<file path="src/rtl/gray_rom_arbiter_pkg.sv">
// rtl/gray_rom_arbiter_pkg.sv - shared widths and tag type for the gray ROM arbiter
//
// Purpose : common localparams and the in-flight tag record used by the
//           arbiter top and its round-robin grant logic.
// Contents: ADDR_W / DATA_W / CNT_W widths, TAG_ID_W storage width for the
//           requester id, tag_t {vld, id} and an idle tag constant.
package gray_rom_arbiter_pkg;

  localparam int ADDR_W   = 8;
  localparam int DATA_W   = 8;
  localparam int CNT_W    = 16;
  // Wide enough for any legal ID_W; the top truncates to ID_W on output.
  localparam int TAG_ID_W = 8;

  typedef struct packed {
    logic                vld;
    logic [TAG_ID_W-1:0] id;
  } tag_t;

  localparam tag_t TAG_IDLE = '{vld: 1'b0, id: '0};

endpackage

</file>
<file path="src/rtl/gray_rom_arbiter_rr_arbiter.sv">
// rtl/gray_rom_arbiter_rr_arbiter.sv - combinational round-robin / fixed-priority grant
//
// Purpose : picks one requester per cycle.
//   Round-robin: first requesting index at or above i_ptr, wrapping upward.
//   Fixed      : lowest requesting index.
// Ports   :
//   i_req    [NUM_REQ]  request vector (already gated by enable)
//   i_ptr    [ID_W]     round-robin start index
//   i_fixed  [1]        1 = fixed priority, 0 = round-robin
//   o_grant  [NUM_REQ]  one-hot grant, zero when nothing requests
//   o_winner [ID_W]     encoded index of the granted requester (0 when none)
module rr_arbiter
  import gray_rom_arbiter_pkg::*;
#(
  parameter int NUM_REQ = 4,
  parameter int ID_W    = 2
) (
  input  logic [NUM_REQ-1:0] i_req,
  input  logic [ID_W-1:0]    i_ptr,
  input  logic               i_fixed,
  output logic [NUM_REQ-1:0] o_grant,
  output logic [ID_W-1:0]    o_winner
);

  logic [NUM_REQ-1:0] hi_mask;
  logic [NUM_REQ-1:0] hi_req;
  logic [NUM_REQ-1:0] pick_src;
  logic               found;

  // Indices at or above the pointer form the first search window; if none of
  // them request, the wrap-around is simply the lowest request overall.
  always_comb begin
    hi_mask = '0;
    for (int i = 0; i < NUM_REQ; i++) begin
      hi_mask[i] = (i >= int'(i_ptr));
    end
  end

  always_comb begin
    hi_req   = i_req & hi_mask;
    pick_src = (i_fixed || (hi_req == '0)) ? i_req : hi_req;
  end

  // Lowest set bit of pick_src.
  always_comb begin
    o_grant  = '0;
    o_winner = '0;
    found    = 1'b0;
    for (int i = 0; i < NUM_REQ; i++) begin
      if (pick_src[i] && !found) begin
        found      = 1'b1;
        o_grant[i] = 1'b1;
        o_winner   = ID_W'(i);
      end
    end
  end

endmodule

</file>
<file path="src/rtl/gray_rom_arbiter.sv">
// rtl/gray_rom_arbiter.sv - shares one gray-code lookup ROM among NUM_REQ requesters
//
// Purpose : grants one lookup per clock, drives the ROM address, carries the
//           requester id alongside the fixed ROM read latency and returns each
//           result tagged with its owner.
// Ports   :
//   i_clk, i_rst_n          clock, asynchronous active-low reset
//   i_en                    0 blocks new grants; in-flight lookups still finish
//   i_cfg_fixed             1 = fixed priority (lowest index), 0 = round-robin
//   i_req_vld  [NUM_REQ]    per-requester request
//   i_req_addr [NUM_REQ*8]  requester n address in bits [n*8+7:n*8]
//   o_req_rdy  [NUM_REQ]    one-hot grant; accept = vld & rdy
//   o_rom_addr [8]          ROM address (holds last granted address when idle)
//   i_rom_data [8]          ROM data, valid RD_LAT clocks after the address
//   o_rsp_vld/id/data       registered response, one pulse per accept
//   o_busy                  any lookup in flight or response being presented
//   o_grant_cnt [16]        saturating count of accepted lookups
module gray_rom_arbiter
  import gray_rom_arbiter_pkg::*;
#(
  parameter int NUM_REQ = 4,
  parameter int ID_W    = 2,
  parameter int RD_LAT  = 2
) (
  input  logic                      i_clk,
  input  logic                      i_rst_n,
  input  logic                      i_en,
  input  logic                      i_cfg_fixed,
  input  logic [NUM_REQ-1:0]        i_req_vld,
  input  logic [NUM_REQ*ADDR_W-1:0] i_req_addr,
  output logic [NUM_REQ-1:0]        o_req_rdy,
  output logic [ADDR_W-1:0]         o_rom_addr,
  input  logic [DATA_W-1:0]         i_rom_data,
  output logic                      o_rsp_vld,
  output logic [ID_W-1:0]           o_rsp_id,
  output logic [DATA_W-1:0]         o_rsp_data,
  output logic                      o_busy,
  output logic [CNT_W-1:0]          o_grant_cnt
);

  logic [NUM_REQ-1:0] arb_req;
  logic [NUM_REQ-1:0] grant;
  logic [ID_W-1:0]    winner;
  logic               accept;
  logic [ADDR_W-1:0]  sel_addr;

  logic [ID_W-1:0]    ptr_q, ptr_d;
  logic [ADDR_W-1:0]  addr_q, addr_d;
  tag_t               tag_q [RD_LAT];
  tag_t               tag_d [RD_LAT];
  tag_t               tag_last;
  logic               rsp_vld_q, rsp_vld_d;
  logic [ID_W-1:0]    rsp_id_q, rsp_id_d;
  logic [DATA_W-1:0]  rsp_data_q, rsp_data_d;
  logic [CNT_W-1:0]   cnt_q, cnt_d;

  // Enable gates the requests before arbitration so a disabled arbiter
  // presents no grant at all.
  assign arb_req = i_en ? i_req_vld : '0;

  rr_arbiter #(
    .NUM_REQ (NUM_REQ),
    .ID_W    (ID_W)
  ) u_rr_arbiter (
    .i_req    (arb_req),
    .i_ptr    (ptr_q),
    .i_fixed  (i_cfg_fixed),
    .o_grant  (grant),
    .o_winner (winner)
  );

  always_comb begin
    accept   = |grant;
    sel_addr = '0;
    for (int i = 0; i < NUM_REQ; i++) begin
      if (grant[i]) begin
        sel_addr = i_req_addr[i*ADDR_W +: ADDR_W];
      end
    end
  end

  assign o_req_rdy  = grant;
  // Idle cycles keep the last granted address so the ROM address bus is quiet.
  assign o_rom_addr = accept ? sel_addr : addr_q;

  // Round-robin pointer moves past the winner; fixed mode leaves it alone so
  // switching back to round-robin resumes where it left off.
  always_comb begin
    ptr_d = ptr_q;
    if (accept && !i_cfg_fixed) begin
      ptr_d = (winner == ID_W'(NUM_REQ - 1)) ? '0 : winner + ID_W'(1);
    end
  end

  always_comb begin
    addr_d = addr_q;
    if (accept) begin
      addr_d = sel_addr;
    end
  end

  // Tag shift register: stage 0 mirrors the address cycle, the last stage
  // lines up with the ROM data for that address.
  always_comb begin
    tag_d[0] = '{vld: accept, id: TAG_ID_W'(winner)};
    for (int i = 1; i < RD_LAT; i++) begin
      tag_d[i] = tag_q[i-1];
    end
  end

  assign tag_last = tag_q[RD_LAT-1];

  always_comb begin
    rsp_vld_d  = 1'b0;
    rsp_id_d   = rsp_id_q;
    rsp_data_d = rsp_data_q;
    if (tag_last.vld) begin
      rsp_vld_d  = 1'b1;
      rsp_id_d   = tag_last.id[ID_W-1:0];
      rsp_data_d = i_rom_data;
    end
  end

  always_comb begin
    cnt_d = cnt_q;
    if (accept && (cnt_q != {CNT_W{1'b1}})) begin
      cnt_d = cnt_q + CNT_W'(1);
    end
  end

  always_ff @(posedge i_clk or negedge i_rst_n) begin
    if (!i_rst_n) begin
      ptr_q      <= '0;
      addr_q     <= '0;
      rsp_vld_q  <= 1'b0;
      rsp_id_q   <= '0;
      rsp_data_q <= '0;
      cnt_q      <= '0;
      for (int i = 0; i < RD_LAT; i++) begin
        tag_q[i] <= TAG_IDLE;
      end
    end else begin
      ptr_q      <= ptr_d;
      addr_q     <= addr_d;
      rsp_vld_q  <= rsp_vld_d;
      rsp_id_q   <= rsp_id_d;
      rsp_data_q <= rsp_data_d;
      cnt_q      <= cnt_d;
      for (int i = 0; i < RD_LAT; i++) begin
        tag_q[i] <= tag_d[i];
      end
    end
  end

  always_comb begin
    o_busy = rsp_vld_q;
    for (int i = 0; i < RD_LAT; i++) begin
      o_busy = o_busy | tag_q[i].vld;
    end
  end

  assign o_rsp_vld   = rsp_vld_q;
  assign o_rsp_id    = rsp_id_q;
  assign o_rsp_data  = rsp_data_q;
  assign o_grant_cnt = cnt_q;

endmodule

</file>
<file path="config.mk">
export PLATFORM = ihp-sg13g2
export DESIGN_NAME = gray_rom_arbiter
export DESIGN_NICKNAME = d
export VERILOG_FILES = /design/src/rtl/gray_rom_arbiter_pkg.sv /design/src/rtl/gray_rom_arbiter_rr_arbiter.sv /design/src/rtl/gray_rom_arbiter.sv
export SDC_FILE = /design/constraint.sdc
export NUM_CORES = 1
export LEC_CHECK = 0
export ABC_AREA = 0
export BUFFER_PORTS_ARGS = -buffer_cell sg13g2_buf_2
export CORE_ASPECT_RATIO = 0.8
export CORE_MARGIN = 24
export CORE_UTILIZATION = 53
export DETAILED_ROUTE_END_ITERATION = 8
export GPL_TIMING_DRIVEN = 0
export MAX_ROUTING_LAYER = Metal4
export PLACE_DENSITY_LB_ADDON = 0.05
export SYNTH_ARGS = -nofsm -noshare
export SYNTH_HDL_FRONTEND = slang
export SYNTH_SLANG_ARGS = --single-unit
</file>
<file path="constraint.sdc">
create_clock -name i_clk -period 3 [get_ports i_clk]
set_input_delay 0.15 -clock i_clk [delete_from_list [all_inputs] [get_ports i_clk]]
set_output_delay 0.15 -clock i_clk [all_outputs]
set_load 0.1 [all_outputs]
</file>
# Word-level counts from Yosys, hierarchy flattened
# Cells that the tools add are included.
dict set report word_totals {
  in_bits 48
  ff_bits 43
  out_inout_bits 40
}
dict set report classes {
  addsub 2
  n_lt_le_gt_ge 3
  eq_ne 2
  mux 18
  reduce_logical 12
  bitwise 3
}
# cell n
set ops {}
lappend ops {{$mux W8} 5}
lappend ops {{$add A16 B1 Y16 const B} 1}
lappend ops {{$ne A16 B16 Y1 const B} 1}
lappend ops {{$mux W1} 8}
lappend ops {{$mux W4} 2}
lappend ops {{$mux W2} 3}
lappend ops {{$logic_and A1 B1 Y1} 5}
lappend ops {{$and A4 B4 Y4} 1}
lappend ops {{$ge A1 B2 Y1 const A} 2}
lappend ops {{$logic_not A1 Y1} 4}
lappend ops {{$logic_not A4 Y1} 1}
lappend ops {{$reduce_or A4 Y1} 1}
lappend ops {{$add A2 B1 Y2 const B} 1}
lappend ops {{$eq A2 B2 Y1 const B} 1}
lappend ops {{$ge A2 B2 Y1 const A} 1}
lappend ops {{$or A1 B1 Y1} 2}
lappend ops {{$logic_or A1 B1 Y1} 1}

# Depth between registers and ports, before layout
# Gate-level depths: netlist of run 1.
dict set report depth {
  depth_word 17
  mapped_depth 8
}

# Modules after synthesis
# Synthesis of run 1 repeated with hierarchy kept, for this count alone.
dict set report unflattened {
  hier_cells 197
  hier_area_um2 3757.2
}
# mod seq_area_each_um2 area_each_um2 instances cells_per_inst
set modules_own_cells {}
lappend modules_own_cells {gray_rom_arbiter 2106.5 3463.4 1 166}
lappend modules_own_cells {rr_arbiter 0.0 293.9 1 31}

# Worst setup path before layout of run 1
# Ideal clock, no wire load.
dict set report synth_path {
  path_type {register to register}
  startpoint {register ptr_q[0]}
  endpoint {register tag_q (netlist bit tag_d[1])}
  slack_ps 1013
  required_time_ps 2876
  path_stages_with_launch 9
  t_arrival_ps 1864
  synth_period_minus_slack_ps 1987
  path_cell_list {dfrbpq_1 > nand2b_1 > a21oi_1 > o21ai_1 > nand3_1 > buf_1 > inv_1 > nor2_1 > or2_1}
}
# item line_no
set synth_rtl {}
lappend synth_rtl {{start: declaration} gray_rom_arbiter.sv:47} ;# logic [ID_W-1:0] ptr_q, ptr_d;
lappend synth_rtl {{start signal: assignment} gray_rom_arbiter.sv:143} ;# ptr_q <= ptr_d;
lappend synth_rtl {{end signal: indexed assignment} gray_rom_arbiter.sv:150} ;# tag_q[i] <= tag_d[i];
lappend synth_rtl {{end: declaration} gray_rom_arbiter.sv:49} ;# tag_t tag_q [RD_LAT];

# Worst setup path in the final report of run 1
dict set report layout_path {
  startpoint {register ptr_q[0]}
  endpoint {output o_rom_addr[3]}
}
dict set report layout_between {
  elab_chain_cells 17
  elab_cells_between_ends 25
  classes_between {order compare: 3; mux: 12; bitwise: 1; reduce/logical: 9}
}
# item line_no
set layout_rtl {}
lappend layout_rtl {{$ge A1 B2 Y1 or $ge A2 B2 Y1 (tied branches)} gray_rom_arbiter_rr_arbiter.sv:35} ;# hi_mask[i] = (i >= int'(i_ptr));
lappend layout_rtl {{$and A4 B4 Y4 (*)} gray_rom_arbiter_rr_arbiter.sv:40} ;# hi_req = i_req & hi_mask;
lappend layout_rtl {{$logic_not A4 Y1} gray_rom_arbiter_rr_arbiter.sv:41} ;# pick_src = (i_fixed || (hi_req == '0)) ? i_req : hi_req;
lappend layout_rtl {{$logic_or A1 B1 Y1} gray_rom_arbiter_rr_arbiter.sv:41}
lappend layout_rtl {{$mux W4 (*)} gray_rom_arbiter_rr_arbiter.sv:41}
lappend layout_rtl {{$mux W1} gray_rom_arbiter_rr_arbiter.sv:50} ;# if (pick_src[i] && !found) begin
lappend layout_rtl {{$logic_not A1 Y1} gray_rom_arbiter_rr_arbiter.sv:50}
lappend layout_rtl {{$logic_and A1 B1 Y1} gray_rom_arbiter_rr_arbiter.sv:50}
lappend layout_rtl {{$mux W1} gray_rom_arbiter_rr_arbiter.sv:50}
lappend layout_rtl {{$logic_not A1 Y1} gray_rom_arbiter_rr_arbiter.sv:50}
lappend layout_rtl {{$logic_and A1 B1 Y1} gray_rom_arbiter_rr_arbiter.sv:50}
lappend layout_rtl {{$mux W1} gray_rom_arbiter_rr_arbiter.sv:50}
lappend layout_rtl {{$logic_not A1 Y1} gray_rom_arbiter_rr_arbiter.sv:50}
lappend layout_rtl {{$logic_and A1 B1 Y1} gray_rom_arbiter_rr_arbiter.sv:50}
lappend layout_rtl {{$mux W1} gray_rom_arbiter_rr_arbiter.sv:50}
lappend layout_rtl {{$reduce_or A4 Y1 or $mux W8 (tied branches)} {gray_rom_arbiter.sv:73, gray_rom_arbiter.sv:76}}
lappend layout_rtl {{$mux W8 (*)} -}
lappend layout_rtl {{end: declaration} gray_rom_arbiter.sv:32} ;# output logic [ADDR_W-1:0] o_rom_addr,
# Every way passes the cells marked *; elsewhere a longest branch is shown, timed or not.

==> results of run 1 <==
==> layout make-up <==
class	count	area [um^2]
sequential	43	2107
fill	295	1595
multi-input combinational	134	1464
timing repair buffer	103	905.4
clock buffer	9	130.6
buffer	8	58.06
clock inverter	5	27.22
inverter	3	16.33
==> report_power, final <==
group          total, mW  switching (mW)  internal, mW
Combinational      0.501           0.383         0.119
Sequential         0.932          0.0442         0.887
Clock              0.235           0.120         0.115
Total               1.67           0.547          1.12
==> cell usage after synthesis, types with 6 or more instances <==
master,count
a21oi_1,6
a22oi_1,8
and3_1,12
buf_1,8
dfrbpq_1,43
mux2_1,11
nand2_1,10
nand3_1,25
nor2_1,13
o21ai_1,11
xnor2_1,9
==> final timing paths <==
check	end	from	depth (start not counted)	slack [ps]
min in group asynchronous	o_grant_cnt[7]	i_rst_n	2	240
worst max-delay path	o_rom_addr[3]	ptr_q[0]	9	1090
max in group asynchronous	o_rsp_data[4]	i_rst_n	4	2330
worst min-delay path	o_rsp_data[5]	i_rom_data[5]	2	120
worst max register to register	addr_q[3]	ptr_q[0]	8	1570
worst min register to register	tag_last[1]	tag_d[1]	0	200
==> cell families (layout without fill, tap and decap cells) <==
kind of cell,after synthesis,count (layout),synth area share
multiplexers,11,11,0.05476
buffers and inverters,11,128,0.02041
AND/OR/NAND/NOR,80,80,0.2111
XOR/XNOR,13,13,0.05177
flip-flops,43,43,0.5779
AO/OA/AOI/OAI,30,30,0.08405
==> stage by stage <==
step	std cells	setup slack [ps]	area (um^2)	hold WS [ps]	utilization
after floorplan	188	1013	3645	183.6	-
after global placement	275	1473	4434	184.7	0.7035
after detailed placement	291	1355	4551	185.5	0.7219
after CTS	305	1091	4708	103.6	0.7470
after global routing	305	921.8	4708	101.5	0.7470
final	305	1086	4708	115.5	0.7470
==> registers in the layout, indices dropped and copies added, names as in the netlist <==
name,count
tag_d,3
tag_last,3
o_rsp_id,2
addr_q,8
o_rsp_data,8
ptr_q,2
o_grant_cnt,16
o_rsp_vld,1
==> layer usage <==
metal   global-route usage  part of all wire  vias to the layer above
Metal1                   -                 -                      937
Metal4                   0             0.015                        0
Metal3              0.1120              0.44                       24
Metal5                   -                 0                        -
Metal2              0.1777              0.54                      732
==> summary.md, run 1 <==
| Metric | Value |
|---|---|
| Status | completed |
| Wire length on Metal2 | between 4000 and 5000 um |
| Clk pin slew, worst setup/hold paths | roughly 40 ps |
| CP Capture Type | output pin |
| CTS tree | built |
| Lkg Pwr | 127.0 nW |
| Worst-Skew Late Latency | 220 ps |
| Crit path kind | reg -> out |
| Power Density | around 350 nW/um^2 |
| Top Ports | 88 |
| DRT Wirelength | 8510 um |
| Initial core utilization | 0.5783 |
| Commonest non-fill, non-tap cell in the layout | buf_2 |
| Final setup violation count | 0 |
| Final min period | 1914 ps |
| Max stage delay on crit path | between 200 and 300 ps |
| Most used DFF post-synth | dfrbpq_1 |
| RSZ-0062 raised after global routing | no |
| Total Neg Setup Slack | 0 ps |
| DR WL Metal3 | 3767 um |
| CTS Hold Bufs | 0 |
| Metal4 wire length | 130 um |
| CTS Root Cell | buf_4 |
| FP Rows | 18 |
| Tap cell count | 0 |
| Crit path DAT | 1760 ps |
| Ys Warns | 1 |
| Post-DR wirelength/cell | about 28 um |
| Cell taking the most area after synthesis | dfrbpq_1 |
| Grt ovf | 0 |
| Clock skew | 2.059 ps |
| Max-slew violation count | 0 |
| Vias per cell | 5.551 |
| Core area | between 6000 and 7000 um^2 |
| Syn Nets | 236 |
| # clock sinks | 43 |
| Nets@finish | 350 |
| Post-route ant nets | 0 |
| DRC | 0 |
| Input/output buffers | 87 |
| Cell Chain, Critical Path | nand2b_1 -> a21oi_1 -> o21ai_1 -> a221oi_1 -> buf_1 -> buf_1 -> a22oi_1 -> o21ai_1 -> buf_2 |
| Antenna diodes | 0 |
| Initial antenna violation count | 0 |
| Most frequent cells in the layout | buf_2, dfrbpq_1, nand3_1, buf_1, nor2_1 |
| Worst slew pin tran | 228.9 ps |
| Share of layout cells above drive strength 1 | 0.3246 |
| Hold Vio Cnt, Final | 0 |
| Clock Path Buffers | 2 |
| CTS-repair resized insts | 0 |
| Max-fanout violation count | 0 |
| Vias in the first global route | approximately 1900 |
| Max Cap Violations | 0 |
| Synth Register Bits | 43 |
| CP max-delay cell | buf_2 |
| Required @ worst endpoint | 2850 ps |
| Crit path buffers/inverters | 3 |
| Via count | 1693 |
| GPL Wtd Cong | 0.6913 |
| Highest clock rate | 522.5 MHz |
| Die Y | 122.2 um |
| Synthesis-to-layout area growth | 29.17% |
| Final period util | 0.6380 |
| Synth top area cells | dfrbpq_1, nand3_1, mux2_1, and3_1, xnor2_1 |
| Hpwl dp | 7157 um |
| Min-delay worst type | in -> reg |
| Syn Area/Cell | 19.39 um^2 |
| Share of the synthesized area in the top cell type | 0.5779 |
| H-tree Lvls | 3 |
| Post-Syn Instances | 188 |
| Number of DRC markers in iteration 0 | 90 |
| Worst IR Drop VDD | 5159 uV |
| Crit Path Max Fanout | 8 |
| Mapped cell area | 3645 um^2 |
| Seq/Total Area, Yosys | 0.5779 |
| Slew headroom | 0.9087 |
| Count of different cell masters after synthesis | 25 |
| Overall Power | about 1.7 mW |
| GRT Total Usage | 0.09821 |
| Largest net degree at the start of global routing | 9 |
| Inserted Clock Buffers | 9 |
| CP top delay family | compound AO/OA/AOI/OAI gates |
| Worst setup SP type | flop |
| Setup bufs post-CTS | 0 |
| First-pass GRT wire length | about 13000 um |
| Die Span X | 140.7 um |
| TritonRoute pass-1 iters | 4 |
| Total die area | 17190 um^2 |
No activity file was read; power rests on OpenSTA's default activity.
==> run 2: changes to the inputs <==
--- a/config.mk
+++ b/config.mk
@@ -9,7 +9,7 @@
 export BUFFER_PORTS_ARGS = -buffer_cell sg13g2_buf_2
 export CORE_ASPECT_RATIO = 0.8
 export CORE_MARGIN = 24
-export CORE_UTILIZATION = 53
+export CORE_UTILIZATION = 49
 export DETAILED_ROUTE_END_ITERATION = 8
 export GPL_TIMING_DRIVEN = 0
 export MAX_ROUTING_LAYER = Metal4
==> constraint.sdc (replaced) <==
create_clock -name i_clk -period 1.8 [get_ports i_clk]
set_input_delay 0.09 -clock i_clk [delete_from_list [all_inputs] [get_ports i_clk]]
set_output_delay 0.09 -clock i_clk [all_outputs]
set_load 0.1 [all_outputs]
==> run 2 against run 1 <==
  * Critical path depth decreased by 1
  * Total power increased by 70%
  * Combinational power increased by 71%
  * Largest cell class unchanged
  * Clock-buffer cell count increased by 2
==> summary.md, run 2 (synthesized netlist as in run 1, its figures left out) <==
| Metric | Value |
|---|---|
| Status | completed |
| Worst-Skew Late Latency | roughly 230 ps |
| Power Density | ~590 nW/um^2 |
| Clk pin slew, worst setup/hold paths | 40 ps |
| Synthesis-to-layout area growth | 31.96% |
| H-tree Lvls | 3 |
| Share of layout cells above drive strength 1 | 0.3506 |
| DRC | 0 |
| Reg2reg setup slack | 400 ps |
| Placed standard-cell area | 4580 um^2 |
| Min-delay worst type | in -> reg |
| Required @ worst endpoint | 1710 ps |
| Initial core utilization | 0.5287 |
| Setup crit end | o_rom_addr[1] |
| Layout Utilization | 0.6976 |
| CP Capture Type | output pin |
| Max Cap Violations | 0 |
| Post-DR wirelength/cell | 27.41 um |
| CTS tree | built |
| Via count | 1753 |
| Grt ovf | 0 |
| Initial antenna violation count | 0 |
| Lkg Pwr | 162.0 nW |
| Largest net degree at the start of global routing | 9 |
| Number of flip-flops in the largest register | 16 |
| Clock Path Buffers | 2 |
| Commonest non-fill, non-tap cell in the layout | buf_2 |
| R2r endpoint | addr_q[4] |
| Hpwl dp | roughly 6900 um |
| Die Y | 125.1 um |
| First-pass GRT wire length | 13020 um |
| Nets@finish | 351 |
| Final Cell Area | 4810 um^2 |
| Max-slew violation count | 0 |
| Vias in the first global route | just over 2000 |
| Total die area | 18070 um^2 |
| Reg-to-Reg Start | ptr_q[1] |
| Hold Vio Cnt, Final | 0 |
| Worst IR Drop VDD | 5582 uV |
| CTS Root Cell | buf_4 |
| Worst slew pin tran | 249.8 ps |
| Crit path kind | reg -> out |
| Wire length on Metal2 | 4481 um |
| Worst setup startpoint | ptr_q[1] |
| Filler cells | roughly 330 |
| Final setup violation count | 0 |
| Inserted Clock Buffers | 9 |
| Crit path DAT | 1580 ps |
| Slew headroom | 0.9004 |
| Tap cell count | 0 |
| FP Rows | 19 |
| Antenna diodes | 0 |
| Metal4 wire length | 82 um |
| # clock sinks | 43 |
| DRT Wirelength | approximately 8400 um |
| Fin Hold WS | 57.51 ps |
| TritonRoute pass-1 iters | 4 |
| Core area | ~6900 um^2 |
| Clock skew | 3.694 ps |
| RSZ-0062 raised after global routing | no |
| GRT Total Usage | 0.08889 |
| Reg2reg path depth | 8 |
| Top Ports | 88 |
| Most frequent cells in the layout | buf_2, dfrbpq_1, nand3_1, buf_1, buf_4 |
| Vias per cell | around 5.7 |
| Input/output buffers | 87 |
| Max-fanout violation count | 0 |
| Highest clock rate | 597.9 MHz |
| Worst setup SP type | flop |
| Number of DRC markers in iteration 0 | between 90 and 100 |
| Final period util | 0.9293 |
| Crit Path Max Fanout | 8 |
| Final min period | 1673 ps |
| Die Span X | 144.4 um |
| DR WL Metal3 | between 3000 and 4000 um |
| GPL Wtd Cong | 0.6984 |
| Post-route ant nets | 0 |
## run 2: cell count changes in the layout (fill, tap and decap cells not counted), sizes merged
cell | before | now
buf | 120 | 123
## run 2: metrics by stage
step / setup slack [ps] / total power [mW] / instances / setup TNS, ps
6_report: 127.3 / 2.831 / 308 / 0
5_1_grt: 5.581 / 2.938 / 308 / 0
4_1_cts: 23.50 / 2.826 / 307 / 0
3_5_place_dp: 283.5 / 2.412 / 291 / 0
3_3_place_gp: 436.0 / 2.394 / 275 / 0
2_1_floorplan: -46.68 / 2.195 / 188 / -344.0
## run 2: worst max-delay path, stage by stage (launching register included)
cell and delay [ps]:
dfrbpq_1 210, nor2b_1 160, o21ai_1 140, a221oi_1 200, buf_2 140, buf_2 130, a22oi_1 90, o21ai_1 80
buf_4 210
## run 2: per-layer routing
layer | GRT usage | share of wire | vias up
Metal1 | - | - | 942
Metal2 | 0.1556 | 0.53 | 790
Metal3 | 0.1057 | 0.46 | 21
Metal4 | 0 | 0.0097 | 0
Metal5 | - | 0 | -
## run 2: cell type report
cell class / count / area [um^2] / area share
Multi-Input combinational cell: 134 / 1468 / 0.3052
Timing Repair Buffer: 104 / 963.4 / 0.2003
Inverter: 3 / 16.33 / 0.003395
Clock inverter: 5 / 27.22 / 0.005658
Sequential cell: 43 / 2108 / 0.4383
Buffer: 8 / 81.65 / 0.01697
Clock buffer: 11 / 145.2 / 0.03018
## run 2: how the worst min path moves through the flow
stage | startpoint | to | slack, ps | depth (start not counted)
3_3_place_gp | tag_d[0] | tag_last[0] | 180 | 0
4_1_cts | i_rom_data[7] | o_rsp_data[7] | 50 | 2
2_1_floorplan | tag_d[0] | tag_last[0] | 180 | 0
5_1_grt | i_rom_data[5] | o_rsp_data[5] | 40 | 2
6_report | i_rom_data[7] | o_rsp_data[7] | 60 | 2
3_5_place_dp | tag_d[0] | tag_last[0] | 180 | 0
## run 2: report_power, final
part           switching [mW]  internal [mW]
Clock                   0.215          0.204
Combinational           0.636          0.221
Sequential             0.0742           1.48
Total                   0.925           1.91
## run 2: timing repair
action,CTS,global route
hold buffers,0,0
setup endpoints to repair,0,7
gates resized for setup,0,10
setup buffers,0,1
==> run 3: changes to the inputs <==
--- a/config.mk
+++ b/config.mk
@@ -5,11 +5,11 @@
 export SDC_FILE = /design/constraint.sdc
 export NUM_CORES = 1
 export LEC_CHECK = 0
-export ABC_AREA = 0
+export ABC_AREA = 1
 export BUFFER_PORTS_ARGS = -buffer_cell sg13g2_buf_2
 export CORE_ASPECT_RATIO = 0.8
 export CORE_MARGIN = 24
-export CORE_UTILIZATION = 49
+export CORE_UTILIZATION = 50
 export DETAILED_ROUTE_END_ITERATION = 8
 export GPL_TIMING_DRIVEN = 0
 export MAX_ROUTING_LAYER = Metal4
==> run 3 against run 2 <==
  * The flow now finishes with violations (setup timing)
  * Worst hold slack worse by 8.3 ps
  * Clock skew is 5.3 ps higher
  * Area after synthesis is 6.1% higher
  * Non-clock buffer count is 22 higher
  * Global-route usage is 0.47 points higher
  * Wire length is 11% higher
  * First-iteration DRC count is 16% lower
==> summary.md, run 3 <==
| Metric | Value |
|---|---|
| Status | finished, violations left |
| Violated checks | setup timing |
| RSZ-0062 raised after global routing | yes |
| Post-DR wirelength/cell | 25.05 um |
| Metal4 wire length | around 190 um |
| TritonRoute pass-1 iters | 4 |
| Mapped cell area | between 3000 and 4000 um^2 |
| Layout Utilization | 0.7343 |
| Hold Vio Cnt, Final | 0 |
| Largest net degree at the start of global routing | 9 |
| Power Internal | about 2.1 mW |
| Pre-CTS setup slack | -408.1 ps |
| Initial antenna violation count | 0 |
| Synth top area cells | dfrbpq_1, nand2_1, nand2_2, mux2_1, nand3_1 |
| Power Density | 609.7 nW/um^2 |
| # clock sinks | 43 |
| Clock Path Buffers | 2 |
| Lkg Pwr | 163.2 nW |
| Most used DFF post-synth | dfrbpq_1 |
| Core area | ~7400 um^2 |
| CP top delay family | simple AND/OR/NAND/NOR gates |
| Inserted Clock Buffers | 9 |
| Post-Syn Instances | 231 |
| Max-slew violation count | 0 |
| CTS Root Cell | buf_4 |
| Input/output buffers | 87 |
| First-pass GRT wire length | 13770 um |
| Highest clock rate | around 550 MHz |
| Fin Hold WS | 49.22 ps |
| Synthesis-to-layout area growth | 40.53% |
| Seq/Total Area, Yosys | 0.5446 |
| Wire length on Metal2 | just over 5000 um |
| Max stage delay on crit path | approximately 200 ps |
| Number of DRC markers in iteration 0 | 81 |
| Nets@finish | 418 |
| Cell taking the most area after synthesis | dfrbpq_1 |
| Crit path kind | reg -> out |
| Max-fanout violation count | 0 |
| Worst IR Drop VDD | 11620 uV |
| Antenna diodes | 0 |
| Comb pwr share | 0.383 |
| Vias per cell | 5.272 |
| GRT Total Usage | 0.09364 |
| Psw | 1.169 mW |
| GPL Wtd Cong | between 0.7 and 0.8 |
| Commonest non-fill, non-tap cell in the layout | buf_2 |
| Number of flip-flops in the largest register | 16 |
| Tap cell count | 0 |
| Grt ovf | 0 |
| Worst-Skew Late Latency | 230 ps |
| Required @ worst endpoint | 1710 ps |
| FP Rows | 20 |
| Vias in the first global route | 2031 |
| Crit path buffers/inverters | 4 |
| Crit Path Max Fanout | 7 |
| Clock skew | 8.963 ps |
| Total die area | around 19000 um^2 |
| Final period util | 1.012 |
| Hpwl dp | a little over 7000 um |
| CP Capture Type | output pin |
| Initial core utilization | 0.5225 |
| DRT Wirelength | 9395 um |
| Via count | 1977 |
| Slack of the critical path | -21.32 ps |
| Min-delay worst type | in -> reg |
| H-tree Lvls | 3 |
| Overall Power | roughly 3.3 mW |
| CTS tree | built |
| Max Used Layer | Metal4 |
| Post-synthesis compound-gate area fraction | 0.05058 |
| Cell Chain, Critical Path | nor2_2 -> nor2b_2 -> nand3b_1 -> nand2_2 -> o21ai_1 -> inv_1 -> nor3_2 -> buf_2 -> buf_8 -> nand2_1 -> nand4_1 -> buf_8 |
| XOR/XNOR Fraction of Synth Area | 0.02627 |
| DR WL Metal3 | ~4000 um |
| Simple-gate area share of the yosys netlist | 0.2782 |
| Ys Warns | 1 |
| Most frequent cell after synthesis | nand2_1 |
| Die Y | 126.7 um |
| Worst setup SP type | flop |
| Top Ports | 88 |
| CP max-delay cell | dfrbpq_2 |
| Post-route ant nets | 0 |
| Flop pwr share | 0.488 |
| Post-synthesis mux area share | 0.04691 |
| Die Span X | 146.3 um |
| Cells after DPL | roughly 340 |
| Worst slew pin tran | between 200 and 250 ps |
| Share of layout cells above drive strength 1 | 0.4213 |
| Share of the synthesized area in the top cell type | 0.5446 |
| CP dominant cell by count | buf_8 |
| Syn Nets | 279 |
| Synth Register Bits | 43 |
| Clk pin slew, worst setup/hold paths | 40 ps |
| Max Cap Violations | 0 |
| DRC | 0 |
| Largest family of logic cells by synthesized area | simple AND/OR/NAND/NOR gates |
| Total Neg Setup Slack | -41.37 ps |
| Leading cell types by count after synthesis | nand2_1, dfrbpq_1, inv_1, nand2_2, nand3_1 |
| Count of different cell masters after synthesis | 22 |
| Sw frac | 0.3526 |
| Clock Power Share | 0.129 |
| Syn Area/Cell | 16.75 um^2 |
| Crit path DAT | approximately 1700 ps |
| Finished Layout Cells | between 300 and 400 |
| Slew headroom | 0.9033 |
| Placed standard-cell area | 4837 um^2 |
| Most frequent cells in the layout | buf_2, nand2_1, dfrbpq_1, buf_1, nand2_2 |
| Final setup violation count | 2 |
| Final min period | 1821 ps |
| Final Cell Area | 5436 um^2 |
## run 3: path summary, 6_finish.rpt
kind / startpoint / depth (start not counted) / slack [ps] / endpoint
max in group asynchronous: i_rst_n / 5 / 920 / o_rsp_vld
max reg2reg: ptr_q[0] / 16 / 30 / o_grant_cnt[0]
min in group asynchronous: i_rst_n / 2 / 150 / tag_d[1]
max: ptr_q[0] / 12 / -20 / o_rom_addr[1]
min reg2reg: tag_d[0] / 0 / 200 / tag_last[0]
min: i_rom_data[4] / 2 / 50 / o_rsp_data[4]
## run 3: area by class of cell
class / count / area (um^2)
buffer: 6 / 76.20
clock buffer: 11 / 145.2
clock inverter: 5 / 27.22
fill: 350 / 1967
inverter: 24 / 150.6
multi-input combinational: 158 / 1615
sequential: 43 / 2117
timing repair buffer: 128 / 1305
## run 3: cells by family (layout without fill, tap and decap cells)
kind of cell | after synthesis | after routing
DFF | 43 | 43
AOI/OAI and AO/OA | 20 | 20
buffers and inverters | 30 | 174
and+or+nand+nor | 121 | 121
xor gates and xnor gates | 7 | 7
muxes | 10 | 10
## run 3: power by group through the flow
stage	Sequential (mW)	Combinational (mW)	Clock [mW]
2_1_floorplan	1.99	0.486	0
3_3_place_gp	1.63	1.08	0
3_5_place_dp	1.64	1.10	0
4_1_cts	1.62	1.18	0.439
5_1_grt	1.64	1.34	0.480
6_report	1.62	1.27	0.428
## run 3: layer usage
metal / GRT usage / vias up
Metal1: - / 1076
Metal5: - / -
Metal4: 0 / 0
Metal2: 0.1688 / 865
Metal3: 0.1075 / 36
## run 3: what timing repair did
item	4_1_cts	5_1_grt
hold endpoints to repair	0	0
pin swaps	9	19
hold buffers	0	0
gates resized for setup	20	23
endpoints found under the setup margin	22	20
cloned	0	0
setup buffers	8	17
## run 3: worst reg2reg max path, stage by stage (launching register included)
cell and delay (ps):
dfrbpq_2 200, nor2_2 60, nor2b_2 120, nand3b_1 100
nand2_2 80, o21ai_1 170, inv_1 120, nor3_2 130
buf_1 100, buf_1 80, inv_2 40, buf_4 100
nand2_2 80, buf_8 90, buf_8 80, nand2_2 60
nand2_2 30
